==> src/rtl/hdmi_rx_capture.sv <==
`default_nettype none
// ============================================================================
// Module   : hdmi_rx_capture
// Purpose  : Captures 16-bit YCbCr 4:2:2 parallel video from an HDMI receiver
//            and emits it as an AXI4-Stream video. tuser marks the first pixel
//            of a frame and tlast marks the last pixel of a line. The block
//            also measures the active geometry and reports when it is stable.
// Ports    : clk, reset (async, active-high), enable (acted on at vsync edge)
//            hdmi_data/hdmi_data_e/hdmi_hsync/hdmi_vsync : receiver pins
//            m_axis_tdata/tvalid/tready/tuser/tlast      : video stream
//            width/height : geometry of the last complete frame
//            locked       : two consecutive equal, nonzero geometry captures
//            overflow     : sticky FIFO-full drop flag
// Revision : 1.0 - initial release
// ============================================================================
module hdmi_rx_capture #(
  parameter int FIFO_DEPTH = 16,
  parameter int HS_POL     = 1,
  parameter int VS_POL     = 1,
  parameter int CNT_W      = 12
) (
  input  logic             clk,
  input  logic             reset,
  input  logic             enable,
  input  logic [15:0]      hdmi_data,
  input  logic             hdmi_data_e,
  input  logic             hdmi_hsync,
  input  logic             hdmi_vsync,
  output logic [15:0]      m_axis_tdata,
  output logic             m_axis_tvalid,
  input  logic             m_axis_tready,
  output logic             m_axis_tuser,
  output logic             m_axis_tlast,
  output logic [CNT_W-1:0] width,
  output logic [CNT_W-1:0] height,
  output logic             locked,
  output logic             overflow
);

  localparam int              AW      = $clog2(FIFO_DEPTH);
  localparam logic [CNT_W-1:0] CNT_MAX = '1;

  typedef enum logic [1:0] {
    S_SEARCH = 2'd0,
    S_ACTIVE = 2'd1,
    S_DROP   = 2'd2
  } state_t;

  // ---------------- input stage ----------------
  logic [15:0] data_in_q;
  logic        de_in_q, vs_in_q, vs_prev_q;
  // Line structure is taken from DE alone; the normalised hsync is kept only
  // so the input stage is complete for debug probing.
  logic        hs_norm_unused_q;
  logic        vs_edge;

  always_ff @(posedge clk or posedge reset) begin
    if (reset) begin
      data_in_q        <= '0;
      de_in_q          <= 1'b0;
      vs_in_q          <= 1'b0;
      vs_prev_q        <= 1'b0;
      hs_norm_unused_q <= 1'b0;
    end else begin
      data_in_q        <= hdmi_data;
      de_in_q          <= hdmi_data_e;
      vs_in_q          <= (VS_POL != 0) ? hdmi_vsync : ~hdmi_vsync;
      vs_prev_q        <= vs_in_q;
      hs_norm_unused_q <= (HS_POL != 0) ? hdmi_hsync : ~hdmi_hsync;
    end
  end

  assign vs_edge = vs_in_q & ~vs_prev_q;

  // ---------------- pixel hold stage ----------------
  // A pixel waits here one cycle so that the DE of its successor (now in the
  // input stage) tells us whether it closes the line.
  logic [15:0] hold_data_q;
  logic        hold_vld_q, hold_user_q, sof_pend_q;
  logic        de_fall;

  always_ff @(posedge clk or posedge reset) begin
    if (reset) begin
      hold_data_q <= '0;
      hold_vld_q  <= 1'b0;
      hold_user_q <= 1'b0;
      sof_pend_q  <= 1'b0;
    end else begin
      hold_data_q <= data_in_q;
      hold_vld_q  <= de_in_q;
      hold_user_q <= de_in_q & sof_pend_q;
      sof_pend_q  <= vs_edge | (sof_pend_q & ~de_in_q);
    end
  end

  // hold_vld_q is the previous cycle's DE, so this is the DE falling edge.
  assign de_fall = hold_vld_q & ~de_in_q;

  // ---------------- FIFO pointers ----------------
  logic [AW:0]  wr_ptr_q, rd_ptr_q;
  logic [17:0]  mem_q [FIFO_DEPTH];
  logic [17:0]  rd_word;
  logic         fifo_full, fifo_empty, push, pop, drop;

  assign fifo_empty = (wr_ptr_q == rd_ptr_q);
  assign fifo_full  = (wr_ptr_q[AW] != rd_ptr_q[AW]) &&
                      (wr_ptr_q[AW-1:0] == rd_ptr_q[AW-1:0]);
  assign pop        = ~fifo_empty & m_axis_tready;

  // ---------------- capture FSM ----------------
  state_t state_q, state_d;

  always_ff @(posedge clk or posedge reset) begin
    if (reset) state_q <= S_SEARCH;
    else       state_q <= state_d;
  end

  always_comb begin
    state_d = state_q;
    push    = 1'b0;
    drop    = 1'b0;
    case (state_q)
      S_SEARCH: begin
        if (vs_edge && enable) state_d = S_ACTIVE;
      end
      S_ACTIVE: begin
        if (hold_vld_q) begin
          if (fifo_full) begin
            drop    = 1'b1;
            state_d = S_DROP;
          end else begin
            push = 1'b1;
          end
        end
        // A new frame boundary overrides a drop in the same cycle.
        if (vs_edge) state_d = enable ? S_ACTIVE : S_SEARCH;
      end
      S_DROP: begin
        if (vs_edge) state_d = enable ? S_ACTIVE : S_SEARCH;
      end
      default: state_d = S_SEARCH;
    endcase
  end

  // ---------------- FIFO storage ----------------
  always_ff @(posedge clk or posedge reset) begin
    if (reset) begin
      wr_ptr_q   <= '0;
      rd_ptr_q   <= '0;
      overflow   <= 1'b0;
    end else begin
      if (push) wr_ptr_q <= wr_ptr_q + 1'b1;
      if (pop)  rd_ptr_q <= rd_ptr_q + 1'b1;
      if (drop) overflow <= 1'b1;
    end
  end

  // Storage needs no reset: entries are only visible once written.
  always_ff @(posedge clk) begin
    if (push) mem_q[wr_ptr_q[AW-1:0]] <= {hold_user_q, ~de_in_q, hold_data_q};
  end

  assign rd_word       = mem_q[rd_ptr_q[AW-1:0]];
  assign m_axis_tvalid = ~fifo_empty;
  assign m_axis_tdata  = fifo_empty ? 16'h0 : rd_word[15:0];
  assign m_axis_tlast  = fifo_empty ? 1'b0  : rd_word[16];
  assign m_axis_tuser  = fifo_empty ? 1'b0  : rd_word[17];

  // ---------------- geometry measurement ----------------
  logic [CNT_W-1:0] pix_cnt_q, line_len_q, line_cnt_q;

  always_ff @(posedge clk or posedge reset) begin
    if (reset) begin
      pix_cnt_q  <= '0;
      line_len_q <= '0;
      line_cnt_q <= '0;
      width      <= '0;
      height     <= '0;
      locked     <= 1'b0;
    end else begin
      if (de_in_q) begin
        if (pix_cnt_q != CNT_MAX) pix_cnt_q <= pix_cnt_q + 1'b1;
      end else if (de_fall) begin
        line_len_q <= pix_cnt_q;
        pix_cnt_q  <= '0;
      end

      if (vs_edge) begin
        line_cnt_q <= '0;
        width      <= line_len_q;
        height     <= line_cnt_q;
        // Compare the new capture with the previous one still held in width/height.
        locked     <= (line_len_q == width) && (line_cnt_q == height) &&
                      (line_len_q != '0) && (line_cnt_q != '0);
      end else if (de_fall && (line_cnt_q != CNT_MAX)) begin
        line_cnt_q <= line_cnt_q + 1'b1;
      end
    end
  end

endmodule
`default_nettype wire

==> config.mk <==
export PLATFORM = asap7
export DESIGN_NAME = hdmi_rx_capture
export DESIGN_NICKNAME = d
export VERILOG_FILES = /design/src/rtl/hdmi_rx_capture.sv
export SDC_FILE = /design/constraint.sdc
export NUM_CORES = 1
export LEC_CHECK = 0
export BUFFER_PORTS_ARGS = -buffer_cell BUFx2_ASAP7_75t_R
export CELL_PAD_IN_SITES_DETAIL_PLACEMENT = 0
export CELL_PAD_IN_SITES_GLOBAL_PLACEMENT = 1
export CORE_ASPECT_RATIO = 0.75
export CORE_MARGIN = 3
export CORE_UTILIZATION = 55
export CORNER = WC
export DETAILED_ROUTE_END_ITERATION = 8
export PLACE_DENSITY_LB_ADDON = 0.05
export SLEW_MARGIN = 20
export SYNTH_ARGS = -nofsm -noshare
export SYNTH_HDL_FRONTEND = slang
export SYNTH_SLANG_ARGS = --single-unit
export TNS_END_PERCENT = 30
==> constraint.sdc <==
# times in ps, capacitances in fF
create_clock -name clk -period 980 [get_ports clk]
set_input_delay 49 -clock clk [delete_from_list [all_inputs] [get_ports clk]]
set_output_delay 49 -clock clk [all_outputs]
set_load 0.5 [all_outputs]
==> run summary, run 1 <==
Maxcap violations -> 0
Die height -> 25.6 µm
Vias in the first global route -> 15619
First-pass GRT wire length -> 9.06 mm
Post-CTS setup buffers -> 0
Area after DPL -> 285 µm²
WS Path Type -> reg2out
Critical Path Source Type -> flip-flop
Share of layout cells above drive strength 1 -> 36.3%
Pwr Total -> 1.40 mW
GRT Overall Usage -> 8.56%
Ys flop type -> DFFHQNx1
Sequential fraction of the synthesis area -> 45.0%
Leading post-synthesis cells by cell area -> DFFHQNx1 30%, DFFASRHQNx1 15%, AOI21x1 12%, NAND2x1 11%, AND2x2 7.0%
Routed len/inst -> 2.65 µm
Vias per inst -> 7.95
Die width -> 32.1 µm
Rows -> 71
Design Area, Final -> 305 µm²
Pwr per Cell Area -> 4600 nW/µm²
Layout area overhead -> 8.62%
Tcrit/Tclk final -> 84.3%
Area leader, netlist -> DFFHQNx1
Post-Syn Instances -> 1919
Clk slew on worst S/H paths -> 24 ps
CP Max Fanout -> 49
Outcome -> complete, no violations
Netlist cell types -> 35
H-tree levels -> 1
Max transition margin -> 24.2%
Filler cells -> 2603
Commonest non-fill, non-tap cell in the layout -> NAND2x1
CP max stage cell -> BUFx5
Vias post-DR -> 18265
Commonest cells after routing, fill and taps aside -> 338 x NAND2x1, 288 x DFFHQNx1, 286 x AOI21x1
CP arrival -> 777 ps
HP Class -> in2async
Die ar. -> 820 µm²
Worst Reg2Reg Path Length in Cells -> 7
Clock Skews -> 13.2 ps
Root Driver -> BUFx8
Worst Tran Pin Value -> 242 ps
Lkg Pwr -> 3630 nW
Hpwl dp -> 4.02 mm
Tmin final -> 826 ps
Synth async-reset ratio -> 28.0%
Critical Path Sink Type -> output port
Netlist Area Pre-Place -> 281 µm²
Port bufs -> 66
Ant diodes -> 0
Final setup violating endpoints -> 0
Crit path largest cell delay -> 137 ps
I/O pins -> 68
Starting Density -> 56.3%
Clk sinks -> 400
Fmax -> 1210 MHz
Core Box Area -> 499 µm²
Worst Path Required -> 931 ps
Synth Register Bits -> 400
Hold Vio Cnt, Final -> 0
Max-slew violation count -> 0
Fin nets -> 2127
Remaining DRCs -> 0
CTS buffer count -> 22
Final TNS setup -> 0 ps
Largest net degree at the start of global routing -> 66
Hold WS -> 7.42 ps
DR iter-0 viols -> 341
CTS tree -> built
Placed cell count -> 2156
Routed WL -> 6.08 mm
CTS Buffer Depth -> 3
Final non-filler cell total -> 2298
TritonRoute pass-1 iters -> 6
Top-area cell type share of the netlist area -> 29.9%
Antenna Nets Post-Route -> 0
Yosys warns -> 1
Critical-path cell list -> BUFx2 > BUFx5 > NAND2x1 > AO33x2 > OA21x2 > OA21x2 > BUFx2
Final Wtd Congestion -> 0.553
Worst vdd ir -> 2.17 mV
FF-to-FF setup slack -> 279 ps
RSZ-0062 raised after global routing -> false
Gr ovfl total -> 0
Synth Area per Inst -> 0.146 µm²
Skew-Pair Late Insertion Delay -> 134 ps
cells by family after synthesis:
kind of cell	after synthesis	share of synthesized area (%)
AOI/OAI and AO/OA	512	21.4
xor gates and xnor gates	38	2.17
buffers and inverters	229	6.03
DFF	400	45.0
other	1	0.0156
and+or+nand+nor	739	25.3
flip-flops by register name, indices dropped and copies added (netlist names), 2 cells and up:
| name | flops |
|---|---|
| line_len_q | 12 |
| wr_ptr_q | 5 |
| height | 12 |
| pix_cnt_q | 12 |
| state_q | 2 |
| hold_data_q | 16 |
| width | 12 |
| rd_ptr_q | 5 |
| mem_q | 288 |
| line_cnt_q | 12 |
| data_in_q | 16 |
power breakdown:
group / total, mW / switching, mW / internal [mW] / leakage (nW)
Combinational: 0.513 / 0.253 / 0.258 / 2190
Sequential: 0.586 / 0.0790 / 0.506 / 1220
Clock: 0.304 / 0.135 / 0.169 / 221
Total: 1.40 / 0.467 / 0.933 / 3630
synthesized netlist by cell type, types with 9 or more instances:
| cell type | instances |
|---|---|
| XOR2x2 | 12 |
| NAND2x1 | 338 |
| NOR2x1 | 9 |
| AND2x4 | 61 |
| AND3x1 | 23 |
| OA21x2 | 98 |
| AND2x2 | 226 |
| AO21x1 | 20 |
| BUFx2 | 111 |
| OAI21x1 | 15 |
| INVx1 | 74 |
| XNOR2x2 | 26 |
| AOI21x1 | 286 |
| BUFx3 | 27 |
| AO33x2 | 72 |
| DFFHQNx1 | 288 |
| OR4x1 | 22 |
| OR3x1 | 15 |
| DFFASRHQNx1 | 112 |
| AND4x1 | 9 |
| OR5x1 | 9 |
| AND5x2 | 9 |
critical path, delay by kind of cell (launching register included):
kind	cells	cell delay, ps
buffers and inverters	3	300
and+or+nand+nor	1	29
AOI/OAI and AO/OA	3	147
DFF	1	135
final timing paths:
path                                       endpoint                    start
setup / recovery                   m_axis_tdata[12]  rd_ptr_q[3]$_DFFE_PP0P_
hold / removal             hold_data_q[3]$_DFF_PP0_                    reset
setup reg to reg             mem_q[0][11]$_DFFE_PP_  wr_ptr_q[1]$_DFFE_PP0P_
hold reg to reg            hold_data_q[7]$_DFF_PP0_   data_in_q[7]$_DFF_PP0_
max in group asynchronous      width[1]$_DFFE_PP0P_                    reset
min in group clk            rd_ptr_q[1]$_DFFE_PP0P_            m_axis_tready
routing by layer:
metal	vias up	wire length (µm)	GRT usage, %	share of wire, %
M2	10414	2670	23.1	44
M4	122	563	1.62	9.3
M6	2	2	0	0.033
M3	989	2710	15.7	45
M5	8	136	1.14	2.2
M7	-	0	0	0
M1	6730	-	-	-
what timing repair did:
action / in CTS / in global routing
resized for setup: 0 / 0
endpoints found under the hold margin: 79 / 10
hold buffers: 76 / 1
final cells by class:
type	instances	area (µm²)	share of cell area (%)
Multi-Input combinational cell	1289	137	45.0
Tap cell	178	5.19	1.70
Sequential cell	400	126	41.5
Clock buffer	34	9.78	3.21
Clock inverter	6	0.539	0.177
Timing Repair Buffer	205	17.4	5.70
Inverter	74	3.37	1.10
Tie cell	112	4.90	1.61
per-stage QoR:
stage | setup WS, ps | utilization [%]
after floorplan | 403 | -
after global placement | 281 | 57.1
after detailed placement | 267 | 57.2
after CTS | 156 | 60.3
after global routing | 131 | 61.1
final | 154 | 61.1
Power figures use the tool's default switching activity.
==> inputs of run 2 (changes only) <==
--- a/config.mk
+++ b/config.mk
@@ -10,7 +10,7 @@
 export CELL_PAD_IN_SITES_GLOBAL_PLACEMENT = 1
 export CORE_ASPECT_RATIO = 0.75
 export CORE_MARGIN = 3
-export CORE_UTILIZATION = 55
+export CORE_UTILIZATION = 51
 export CORNER = WC
 export DETAILED_ROUTE_END_ITERATION = 8
 export PLACE_DENSITY_LB_ADDON = 0.05
==> constraint.sdc (replaced) <==
# times in ps, capacitances in fF
create_clock -name clk -period 855 [get_ports clk]
set_input_delay 42.75 -clock clk [delete_from_list [all_inputs] [get_ports clk]]
set_output_delay 42.75 -clock clk [all_outputs]
set_load 0.5 [all_outputs]
==> run summary, run 2 (synthesis gave the netlist of run 1 again) <==
Outcome -> complete, no violations
Die ar. -> 871 µm² (+6.2%)
Core Box Area -> 541 µm² (+8.3%)
Port bufs -> 66 (unchanged)
FF-to-FF setup slack -> 202 ps (-77 ps)
Worst Tran Pin Value -> 240 ps (-2.78 ps)
H-tree levels -> 1 (unchanged)
Skew-Pair Late Insertion Delay -> 136 ps (+2 ps)
Commonest non-fill, non-tap cell in the layout -> NAND2x1
Final setup violating endpoints -> 0 (unchanged)
Root Driver -> BUFx8
Tcrit/Tclk final -> 90.6%
Maxcap violations -> 0 (unchanged)
Worst Path Required -> 812 ps (-119 ps)
Hold WS -> 12.2 ps (+4.77 ps)
Combinational fraction of design power -> 36.9% (+0.3 points)
Layout area overhead -> 8.01%
Part of the power in the clock network -> 20.4% (-1.2 points)
Gr ovfl total -> 0 (unchanged)
Reg power frac -> 42.7% (+0.9 points)
Ant diodes -> 0 (unchanged)
Multi-input gate area -> 137 µm² (unchanged)
HP Class -> in2reg
Routed len/inst -> 2.68 µm (+1.3%)
M4 routed WL -> 495 µm (-12%)
Pwr per Cell Area -> 5180 nW/µm² (+12%)
Critical Path Source Type -> flip-flop
Final TNS setup -> 0 ps (unchanged)
Worst vdd ir -> 2.96 mV (+36%)
Clk sinks -> 400 (unchanged)
Vias per inst -> 7.90 (-0.64%)
RSZ-0062 raised after global routing -> false
Tmin final -> 774 ps
CTS tree -> built
Fmax -> 1290 MHz
GRT Overall Usage -> 8.25% (-0.32 points)
CP Max Fanout -> 44 (-10%)
Share of layout cells above drive strength 1 -> 36.2% (-0.14 points)
Sw Ratio -> 33.9% (+0.58 points)
CP arrival -> 732 ps (-46 ps)
Lkg Pwr -> 3580 nW (-1.4%)
CTS Buffer Depth -> 3 (unchanged)
Rows -> 74 (+4.2%)
Pint -> 1.03 mW (+11%)
PostCTS Resize Cnt -> 0 (unchanged)
Vias post-DR -> 18187 (-0.43%)
Max-slew violation count -> 0 (unchanged)
CTS buffer count -> 22 (unchanged)
Sw power -> 0.532 mW (+14%)
Max transition margin -> 25.1% (+0.87 points)
TritonRoute pass-1 iters -> 4 (-2)
Final Wtd Congestion -> 0.565 (+2.2%)
Largest net degree at the start of global routing -> 58 (-12%)
WS Path Type -> reg2out
Remaining DRCs -> 0 (unchanged)
Antenna Nets Post-Route -> 0 (unchanged)
First-pass GRT wire length -> 9.33 mm (+3.0%)
Critical Path Sink Type -> output port
Clk slew on worst S/H paths -> 25 ps (about the same)
Filler cells -> 2748 (+5.6%)
Hold Vio Cnt, Final -> 0 (unchanged)
Place WS -> 203 ps (-64.0 ps)
Die height -> 26.3 µm (+2.9%)
M3 WL -> 2.78 mm (+2.7%)
Fin nets -> 2124 (-0.14%)
Routed WL -> 6.17 mm (+1.5%)
Register area -> 126 µm² (unchanged)
Hpwl dp -> 4.23 mm (+5.2%)
Commonest cells after routing, fill and taps aside -> 338 x NAND2x1, 288 x DFFHQNx1, 286 x AOI21x1
I/O pins -> 68 (unchanged)
DR iter-0 viols -> 395 (+16%)
M2 wire length -> 2.79 mm (+4.3%)
Vias in the first global route -> 16093 (+3.0%)
Clock Skews -> 14.7 ps (+1.47 ps)
Worst Setup Slack, final -> 80.6 ps (-73.0 ps)
Starting Density -> 51.9% (-4.3 points)
Die width -> 33.1 µm (+3.1%)
Largest register FFs -> 288 (unchanged)
-- run 2: cell types whose count changed in the layout (fill, tap and decap cells not counted), moves of 2 or more --
cell,delta
BUFx3,+2
BUFx4f,-2
BUFx24,-4
BUFx2,+3
-- run 2: final timing paths --
path                                         start                        to  cells past startpoint
max in group asynchronous                    reset   wr_ptr_q[3]$_DFFE_PP0P_                      8
max reg2reg                rd_ptr_q[0]$_DFFE_PP0P_    mem_q[1][13]$_DFFE_PP_                      6
min                                   hdmi_data[3]    data_in_q[3]$_DFF_PP0_                      5
max                        rd_ptr_q[1]$_DFFE_PP0P_           m_axis_tdata[6]                      8
min reg2reg                 data_in_q[7]$_DFF_PP0_  hold_data_q[7]$_DFF_PP0_                      1
min in group asynchronous                    reset  hold_data_q[8]$_DFF_PP0_                      6
-- run 2: layout make-up --
cell class / count / area share, %
Multi-Input combinational cell: 1289 / 45.3
Inverter: 74 / 1.11
Tap cell: 186 / 1.79
Clock buffer: 34 / 2.87
Tie cell: 112 / 1.62
Clock inverter: 6 / 0.221
Sequential cell: 400 / 41.7
Timing Repair Buffer: 202 / 5.40
-- run 2: routing by layer --
| metal | part of all wire [%] | vias to the layer above | GRT usage (%) |
|---|---|---|---|
| M3 | 45 | 895 | 15.4 |
| M4 | 8.0 | 92 | 1.45 |
| M7 | 0 | - | 0 |
| M6 | 0 | 0 | 0 |
| M2 | 45 | 10476 | 22.3 |
| M1 | - | 6724 | - |
| M5 | 1.7 | 0 | 0.932 |
-- run 2: metrics by stage --
| step | power (mW) | std cells | util, % | area (µm²) |
|---|---|---|---|---|
| after floorplan | 1.15 | 2030 | - | 286 |
| after global placement | 1.25 | 2163 | 52.8 | 285 |
| after detailed placement | 1.26 | 2173 | 53.0 | 286 |
| after CTS | 1.57 | 2289 | 55.7 | 301 |
| after global routing | 1.62 | 2303 | 56.1 | 303 |
| final | 1.57 | 2303 | 56.1 | 303 |
-- run 2: worst max-delay path: stages, from the launching register on --
cell and delay, ps:
DFFASRHQNx1 124, BUFx5 95, NOR2x1 87, BUFx3 58, BUFx4f 40, AO33x2 64, OA21x2 39, OA21x2 41
BUFx2 33
-- run 2: timing repair --
item,CTS,global route
setup buffers,0,0
hold endpoints to repair,77,9
hold buffers,76,2
-- run 2: power by group through the flow --
stage	registers (mW)	clock network, mW	logic, mW
after global placement	0.685	0	0.567
after CTS	0.672	0.323	0.578
after detailed placement	0.685	0	0.572
after global routing	0.678	0.336	0.607
after floorplan	0.666	0	0.489
final	0.671	0.320	0.579
==> inputs of run 3 (changes only) <==
--- a/config.mk
+++ b/config.mk
@@ -5,12 +5,13 @@
 export SDC_FILE = /design/constraint.sdc
 export NUM_CORES = 1
 export LEC_CHECK = 0
+export ABC_AREA = 1
 export BUFFER_PORTS_ARGS = -buffer_cell BUFx2_ASAP7_75t_R
 export CELL_PAD_IN_SITES_DETAIL_PLACEMENT = 0
 export CELL_PAD_IN_SITES_GLOBAL_PLACEMENT = 1
-export CORE_ASPECT_RATIO = 0.75
+export CORE_ASPECT_RATIO = 1.4
 export CORE_MARGIN = 3
-export CORE_UTILIZATION = 51
+export CORE_UTILIZATION = 52
 export CORNER = WC
 export DETAILED_ROUTE_END_ITERATION = 8
 export PLACE_DENSITY_LB_ADDON = 0.05
==> run summary, run 3 <==
Share of layout cells above drive strength 1 -> 28.9% (-7.3 points)
Largest net degree at the start of global routing -> 73 (+26%)
Worst Tran Pin Value -> 250 ps (+10.1 ps)
CTS Buffer Depth -> 3 (unchanged)
Commonest cells after routing, fill and taps aside -> 413 x AO21x1, 354 x OAI21x1, 300 x INVx1
Final TNS setup -> 0 ps (unchanged)
Worst Reg2Reg Path Length in Cells -> 8 (+2)
RSZ-0062 raised after global routing -> false
Most frequent cell after synthesis -> AO21x1
Yosys warns -> 1 (unchanged)
Synth async-reset ratio -> 28.0% (unchanged)
Sequential fraction of the synthesis area -> 34.4% (-11 points)
Final Wtd Congestion -> 0.560 (-0.97%)
Commonest cells post-synth -> 413 x AO21x1, 354 x OAI21x1, 327 x INVx1
Vias per inst -> 7.45 (-5.7%)
Tmin final -> 779 ps (+4.99 ps)
Die ar. -> 1070 µm² (+22%)
Port bufs -> 66 (unchanged)
Critical Path Sink Type -> output port
Sw power -> 1.01 mW (+90%)
FF-to-FF Start -> wr_ptr_q[3]$_DFFE_PP0P_
R2R Path End -> mem_q[2][4]$_DFFE_PP_
I/O pins -> 68 (unchanged)
Vias in the first global route -> 20480 (+27%)
Filler cells -> 3517 (+28%)
Vias post-DR -> 21522 (+18%)
Synth Register Bits -> 400 (unchanged)
Area leader, netlist -> DFFHQNx1
Fmax -> 1280 MHz (-0.64%)
Commonest non-fill, non-tap cell in the layout -> AO21x1
Hold Vio Cnt, Final -> 0 (unchanged)
Critical Path Source Type -> flip-flop
Reg power frac -> 33.0% (-9.7 points)
Netlist Area Pre-Place -> 367 µm² (+31%)
Ys flop type -> DFFHQNx1
Core Box Area -> 696 µm² (+29%)
Worst Setup EP -> m_axis_tdata[15]
Util after Layout -> 55.8% (-0.32 points)
Clk sinks -> 400 (unchanged)
Hpwl dp -> 4.93 mm (+17%)
Rows -> 115 (+55%)
Remaining DRCs -> 0 (unchanged)
GRT Overall Usage -> 8.69% (+0.44 points)
Combinational fraction of design power -> 53.1% (+16 points)
Clk slew on worst S/H paths -> 24 ps (about the same)
Routed WL -> 7.74 mm (+25%)
Die width -> 28.5 µm (-14%)
Sw Ratio -> 43.5% (+9.7 points)
Leading post-synthesis cells by cell area -> DFFHQNx1 23%, NAND3x2 15%, DFFASRHQNx1 12%, OAI21x1 11%, AO21x1 9.8%
Gr ovfl total -> 0 (unchanged)
Root Driver -> BUFx8
Hold WS -> 10.9 ps (-1.27 ps)
Maxcap violations -> 0 (unchanged)
Netlist cell types -> 33 (-5.7%)
Lkg Pwr -> 4070 nW (+14%)
WS Path Type -> reg2out
Clock Skews -> 14.7 ps (+0.0236 ps)
Post-Syn Instances -> 2478 (+29%)
Top-area cell type share of the netlist area -> 22.9% (-7.0 points)
H-tree levels -> 1 (unchanged)
Worst vdd ir -> 2.52 mV (-15%)
Worst setup startpoint -> rd_ptr_q[3]$_DFFE_PP0P_
Largest register FFs -> 288 (unchanged)
Pwr per Cell Area -> 5970 nW/µm² (+15%)
CP Max Fanout -> 11 (-75%)
Fin nets -> 2665 (+25%)
Pint -> 1.30 mW (+26%)
Tcrit/Tclk final -> 91.2% (+0.58 points)
Skew-Pair Late Insertion Delay -> 138 ps (+2 ps)
Synth Area per Inst -> 0.148 µm² (+1.3%)
Outcome -> complete, no violations
CTS tree -> built
Worst Path Required -> 812 ps (about the same)
Final setup violating endpoints -> 0 (unchanged)
Antenna Nets Post-Route -> 0 (unchanged)
Die height -> 37.4 µm (+42%)
TritonRoute pass-1 iters -> 4 (unchanged)
Part of the power in the clock network -> 13.9% (-6.5 points)
Ant diodes -> 0 (unchanged)
First-pass GRT wire length -> 11.8 mm (+26%)
Max transition margin -> 22.0% (-3.1 points)
CP arrival -> 737 ps (+5 ps)
Starting Density -> 52.8% (+0.82 points)
HP Class -> in2reg
FF-to-FF setup slack -> 203 ps (about the same)
CTS buffer count -> 23 (+4.5%)
Routed len/inst -> 2.68 µm (about the same)
Max-slew violation count -> 0 (unchanged)
Layout area overhead -> 5.72%
DR iter-0 viols -> 304 (-23%)
-- run 3: changes by cell type in the layout (fill, tap and decap cells not counted), sizes merged, moves of 21 or more --
cell   delta
AND2    -274
AO21    +393
AO33     -72
AOI21   -189
BUF      +52
INV     +258
NAND2    -76
NAND3   +221
NOR2     +60
OA21     -94
OAI21   +339
OR4      -21
-- run 3: critical path: stages, from the launching register on --
cell and delay, ps:
DFFASRHQNx1 122, BUFx2 68, BUFx10 52, BUFx10 45, INVx2 62, BUFx2 104
OAI21x1 50, AOI21x1 35, BUFx2 39
-- run 3: stage by stage --
stage | worst slack [ps] | area (µm²) | power (mW) | std cells
3_5_place_dp | 199 | 368 | 1.99 | 2737
3_3_place_gp | 200 | 368 | 1.97 | 2737
6_report | 75.6 | 388 | 2.32 | 2889
5_1_grt | 46.6 | 388 | 2.40 | 2889
4_1_cts | 44.2 | 384 | 2.31 | 2871
2_1_floorplan | 284 | 372 | 1.83 | 2589
-- run 3: what timing repair did --
| action | 4_1_cts | 5_1_grt |
|---|---|---|
| setup buffers | 0 | 0 |
| hold buffers | 92 | 0 |
| endpoints found under the hold margin | 65 | 0 |
-- run 3: layer usage --
metal / vias to the layer above / GRT usage [%] / routed length, µm
M1: 8108 / - / -
M5: 0 / 1.02 / 119
M2: 12668 / 19.7 / 3020
M4: 64 / 1.61 / 471
M6: 0 / 0 / 0
M3: 682 / 19.4 / 4130
M7: - / 0 / 0
-- run 3: worst min-delay path by stage --
| stage | startpoint | to | slack (ps) | depth (start not counted) |
|---|---|---|---|---|
| 2_1_floorplan | hdmi_data[0] | data_in_q[0]$_DFF_PP0_ | 24 | 0 |
| 5_1_grt | hdmi_data[12] | data_in_q[12]$_DFF_PP0_ | 2 | 5 |
| 3_5_place_dp | hdmi_data[6] | data_in_q[6]$_DFF_PP0_ | 50 | 1 |
| 3_3_place_gp | hdmi_data[0] | data_in_q[0]$_DFF_PP0_ | 50 | 1 |
| 6_report | hdmi_data[12] | data_in_q[12]$_DFF_PP0_ | 11 | 5 |
| 4_1_cts | hdmi_data[4] | data_in_q[4]$_DFF_PP0_ | 2 | 5 |
-- run 3: power by group through the flow --
stage | clock (mW) | combinational [mW] | sequential [mW]
5_1_grt | 0.340 | 1.29 | 0.774
4_1_cts | 0.328 | 1.21 | 0.765
2_1_floorplan | 0 | 1.07 | 0.760
3_3_place_gp | 0 | 1.20 | 0.778
6_report | 0.323 | 1.23 | 0.765
3_5_place_dp | 0 | 1.21 | 0.780
-- run 3: cell type report --
cell class | count | area, µm² | share of cell area [%]
clock buffers | 32 | 8.27 | 2.13
clock inverters | 10 | 0.919 | 0.237
tie cells | 112 | 4.90 | 1.26
inverters | 327 | 14.9 | 3.84
multi-input cells | 1522 | 203 | 52.2
well taps | 230 | 6.71 | 1.73
repair buffers | 256 | 23.3 | 6.00
flip-flops and latches | 400 | 126 | 32.6
-- run 3: cells by family after synthesis --
logic type / after synthesis / synth area share, %
compound gates: 884 / 24.9
buf+inv: 555 / 10.3
other cells: 1 / 0.0119
simple gates: 606 / 28.9
flops: 400 / 34.4
xor+xnor: 32 / 1.40
